==> src/rtl/serial_addsub_seq_if.sv <==
// serial_addsub_seq_if: request/result bundle between the requester and the bit-serial add/sub sequencer.
interface serial_addsub_seq_if #(parameter int WIDTH = 4);
  logic start;
  logic [WIDTH-1:0] A;
  logic [WIDTH-1:0] B;
  logic operacion;
  logic busy;
  logic done;
  logic [WIDTH-1:0] S;
  logic Cout;
  modport master (output start, A, B, operacion, input busy, done, S, Cout);
  modport slave (input start, A, B, operacion, output busy, done, S, Cout);
endinterface

==> src/rtl/serial_addsub_seq.sv <==
// serial_addsub_seq: bit-serial add/subtract, one full-adder slice reused LSB first with carry/borrow held in a flop.
module serial_addsub_seq #(
  parameter int WIDTH = 4
) (
  input logic clk,
  input logic rst,
  serial_addsub_seq_if.slave io
);
  localparam int CW = WIDTH > 1 ? $clog2(WIDTH) : 1;
  typedef enum logic {IDLE, RUN} state_t;
  state_t state_q, state_d;
  logic [WIDTH-1:0] a_q, a_d, b_q, b_d, r_q, r_d, s_q, s_d;
  logic [CW-1:0] cnt_q, cnt_d;
  logic op_q, op_d, c_q, c_d, cout_q, cout_d, done_q, done_d;
  logic sb, ax, cn;
  // Operands shift right so the active bit is always at position 0; ax folds the borrow rule into the carry rule.
  assign sb = a_q[0] ^ b_q[0] ^ c_q;
  assign ax = a_q[0] ^ op_q;
  assign cn = (ax & b_q[0]) | (ax & c_q) | (b_q[0] & c_q);
  always_comb begin
    state_d = state_q;
    a_d = a_q;
    b_d = b_q;
    op_d = op_q;
    c_d = c_q;
    cnt_d = cnt_q;
    r_d = r_q;
    s_d = s_q;
    cout_d = cout_q;
    done_d = 1'b0;
    if (state_q == IDLE) begin
      if (io.start) begin
        state_d = RUN;
        a_d = io.A;
        b_d = io.B;
        op_d = io.operacion;
        c_d = 1'b0;
        cnt_d = '0;
      end
    end else begin
      a_d = a_q >> 1;
      b_d = b_q >> 1;
      c_d = cn;
      r_d = (r_q >> 1) | (WIDTH'(sb) << (WIDTH - 1));
      cnt_d = cnt_q == CW'(WIDTH - 1) ? cnt_q : cnt_q + CW'(1);
      if (cnt_q == CW'(WIDTH - 1)) begin
        state_d = IDLE;
        s_d = r_d;
        cout_d = cn;
        done_d = 1'b1;
      end
    end
  end
  always_ff @(posedge clk) begin
    if (rst) begin
      state_q <= IDLE;
      a_q <= '0;
      b_q <= '0;
      op_q <= 1'b0;
      c_q <= 1'b0;
      cnt_q <= '0;
      r_q <= '0;
      s_q <= '0;
      cout_q <= 1'b0;
      done_q <= 1'b0;
    end else begin
      state_q <= state_d;
      a_q <= a_d;
      b_q <= b_d;
      op_q <= op_d;
      c_q <= c_d;
      cnt_q <= cnt_d;
      r_q <= r_d;
      s_q <= s_d;
      cout_q <= cout_d;
      done_q <= done_d;
    end
  end
  assign io.busy = state_q == RUN;
  assign io.done = done_q;
  assign io.S = s_q;
  assign io.Cout = cout_q;
endmodule
==> src/flat_wrapper.sv <==
// flat-port wrapper written by rule: the top's interface ports become plain ports
module serial_addsub_seq_flat 
#(
  parameter int WIDTH = 4
)
  (clk, rst, io_start, io_A, io_B, io_operacion, io_busy, io_done, io_S, io_Cout);
  serial_addsub_seq_if #(.WIDTH(WIDTH)) io_i ();
  input logic clk;
  input logic rst;
  input wire logic [$bits(io_i.start)-1:0] io_start;
  input wire logic [$bits(io_i.A)-1:0] io_A;
  input wire logic [$bits(io_i.B)-1:0] io_B;
  input wire logic [$bits(io_i.operacion)-1:0] io_operacion;
  output wire logic [$bits(io_i.busy)-1:0] io_busy;
  output wire logic [$bits(io_i.done)-1:0] io_done;
  output wire logic [$bits(io_i.S)-1:0] io_S;
  output wire logic [$bits(io_i.Cout)-1:0] io_Cout;
  assign io_i.start = io_start;
  assign io_i.A = io_A;
  assign io_i.B = io_B;
  assign io_i.operacion = io_operacion;
  assign io_busy = io_i.busy;
  assign io_done = io_i.done;
  assign io_S = io_i.S;
  assign io_Cout = io_i.Cout;
  serial_addsub_seq #(.WIDTH(WIDTH)) u_core (.clk(clk), .rst(rst), .io(io_i));
endmodule
==> config.mk <==
export PLATFORM = ihp-sg13g2
export DESIGN_NAME = serial_addsub_seq_flat
export DESIGN_NICKNAME = d
export VERILOG_FILES = /design/src/rtl/serial_addsub_seq_if.sv /design/src/rtl/serial_addsub_seq.sv /design/src/flat_wrapper.sv
export SDC_FILE = /design/constraint.sdc
export NUM_CORES = 1
export LEC_CHECK = 0
export ABC_AREA = 1
export BUFFER_PORTS_ARGS = -buffer_cell sg13g2_buf_2
export CELL_PAD_IN_SITES_DETAIL_PLACEMENT = 2
export CELL_PAD_IN_SITES_GLOBAL_PLACEMENT = 2
export CORE_UTILIZATION = 36
export DETAILED_ROUTE_END_ITERATION = 10
export HOLD_SLACK_MARGIN = 0.02
export PLACE_DENSITY_LB_ADDON = 0.15
export SLEW_MARGIN = 20
export SYNTH_ARGS = -nofsm -noshare
export SYNTH_HDL_FRONTEND = slang
export SYNTH_SLANG_ARGS = --single-unit
==> constraint.sdc <==
create_clock -name clk -period 1 [get_ports clk]
set_input_delay 0.15 -clock clk [delete_from_list [all_inputs] [get_ports clk]]
set_output_delay 0.15 -clock clk [all_outputs]
set_load 0.1 [all_outputs]
==> metrics.yaml <==
timing:
  drv_slew: 0
  final.min_clock_period_ps: 885
  skew_ps: 4.04
  fin_ws_ps: 115
  tightest_slew_ps: 216
  fmax_mhz: 1130
  rsz0062_at_grt: "no"
  drv_fanout: 0
  fin_crit_sh_pct: 88.5
  fin_setup_tns_ps: 0
  slew_headroom_pct: 91.4
  finalSetupViolCount: 0
  hold_viol: 0
worst_setup_path:
  setup.worst_path.end_class: "flip-flop"
  crit_family: "flip-flops"
  startpoint: "u_core.io.busy$_SDFF_PP0_"
  crit_slowest_cell: "dfrbpq_2"
  critPathArrivalTime_ps: 950
  startpoint_type: "flip-flop"
  crit_type: "flip-flop to flip-flop"
  r2r_setup_slack_ps: 110
  crit_buf_inv: 1
  critPathRequiredTime_ps: 1060
  crit_chain: "nand2_2 > nor2b_2 > buf_2 > o21ai_1 > a21oi_1"
  max_stage_delay_ps: 250
  rr_startpoint: "u_core.io.busy$_SDFF_PP0_"
  crit_fanout: 8
layout:
  antenna_cells: 0
  nets: 168
  final_area_um2: 2230
  utilization_pct: 45.8
  drive_gt1_share_pct: 19.7
  area_growth_pct: 19.9
pwr:
  power_leakage_nw: 166
  finalPower_mw: 1.76
  p_per_area_nw_per_um2: 791
  ir_drop_mv: 4.51
detailed_routing:
  ant_nets: 0
  drc_errors: 0
  via_per_inst: 5.21
  routedWlPerCell_um: 21.8
  first_pass_iters: 4
  drt_iter0_drc: 19
  postRouteWirelength_um: 3420
  vias: 818
clock_tree:
  clk_latency_ps: 190
  cts_tree: "built"
  tritoncts.num_buffers: 5
  cts_resized: 0
  cts.clk_slew.worst_paths_ps: 50
  h-tree-depth: 2
  cts_num_sinks: 22
  ctsHoldBuffers: 0
  cts_setup_buffers: 0
  cts_root_buf: "buf_4"
  cts_max_path_buffers: 2
global_route:
  grt_use_metal4_pct: 0
  grt-ovfl-total: 0
  antenna_found_initial: 0
  first_global_vias: 940
  grt_pass1_wl_um: 5670
  busiest_layer: "Metal2"
  grt_max_degree: 9
  track_usage_pct: 4.68
  use_metal3_pct: 6.55
  grt_use_metal2_pct: 13.0
place:
  port_buffers: 18
  placement.cell_area_um2: 2140
  gp_congestion: 0.463
  dp_hpwl_um: 2680
  pre_cts_slack_ps: 137
synthesis:
  synth.most_common_cell: "dfrbpq_1"
  yosysUniqueCellTypes: 19
  yosysTopAreaCellShare_pct: 58.0
  synth-seq-cells: 22
  ys_top_cells_by_count: "22 x dfrbpq_1, 18 x nand2_1, 16 x a21oi_1"
  synthFlopType: "dfrbpq_1"
  synth_top_cell_by_area: "dfrbpq_1"
  synthCells: 108
  synth_area_per_cell_um2: 17.2
  ys_seq_area_share_pct: 58.0
  syn_area_um2: 1860
  ys_warn_count: 1
  synth_area_leaders: "dfrbpq_1 58%, a21oi_1 7.8%, nand2_1 7.0%"
die:
  core_area_um2: 4870
  die_h_um: 107
  row_count: 18
  die-area_um2: 11400
  start_util_pct: 38.2
  nWellTaps: 0
  pin_count: 19
  fp.dieW_um: 107
status:
  status: "completed"
worst_hold_path:
  hold_path.class: "input port to flip-flop"
  hold_start: "io_operacion"
flow_run:
  drv_cap: 0
[tightest hold or removal path, cell delays in order]
cell     delay, ps
buf_2           60
inv_1           30
a21oi_1         50
[cell type report]
type,instances,area (µm²)
tie cells,22,160
clock buffers,6,79.8
inverters,15,94.3
repair buffers,23,201
flip-flops and latches,22,1080
fillers,337,2640
clock inverters,2,10.9
multi-input cells,67,602
[sequential cells by signal (all words and copies together) (netlist names)]
name            cells
u_core.a_q          4
u_core.b_q          4
u_core.c_q          1
u_core.cnt_q        2
u_core.io.Cout      1
u_core.io.S         4
u_core.io.busy      1
u_core.io.done      1
u_core.op_q         1
u_core.r_q          3
[path summary, 6_finish.rpt]
path,to,cells past startpoint
setup / recovery,u_core.io.S[0]$_SDFFE_PP0P_,5
hold / removal,u_core.op_q$_SDFFE_PP0P_,3
setup reg to reg,u_core.io.S[0]$_SDFFE_PP0P_,5
hold reg to reg,u_core.cnt_q[1]$_SDFFE_PP0P_,2
[power by group]
| group | internal [mW] | switching (mW) |
|---|---|---|
| Sequential | 1.23 | 0.0181 |
| Clock | 0.202 | 0.202 |
| Combinational | 0.0381 | 0.0752 |
[through the flow]
| stage | cells | hold slack (ps) |
|---|---|---|
| finish | 157 | 118 |
| global route | 157 | 109 |
| CTS | 157 | 112 |
| detailed placement | 149 | 280 |
| global placement | 149 | 281 |
| floorplan | 129 | 245 |
[per-layer routing]
metal   vias to the layer above  wire (µm)
Metal4                        0          4
Metal1                      446          -
Metal5                        -          0
Metal3                        4       1400
Metal2                      368       2020
[logic make-up after synthesis]
| logic type | after synthesis | synth area share, % |
|---|---|---|
| buffers and inverters | 18 | 9.18 |
| AOI/OAI and AO/OA | 32 | 16.2 |
| xor gates and xnor gates | 2 | 1.56 |
| and+or+nand+nor | 33 | 14.7 |
| DFF | 22 | 58.0 |
| other | 1 | 0.391 |
[layout by cell type (no fill, tap or decap)]
cell type and n:
a21oi_1 16, a22oi_1 6, buf_1 5, buf_2 19
buf_4 5, dfrbpq_1 21, dfrbpq_2 1, inv_1 16
inv_8 1, nand2_1 18, nand2_2 1, nand3_1 3
nor2_1 3, nor2_2 3, nor2b_1 2, nor2b_2 1
nor3_1 2, o21ai_1 10, tiehi 22, xnor2_1 2
(Power assumes the default switching activity.)
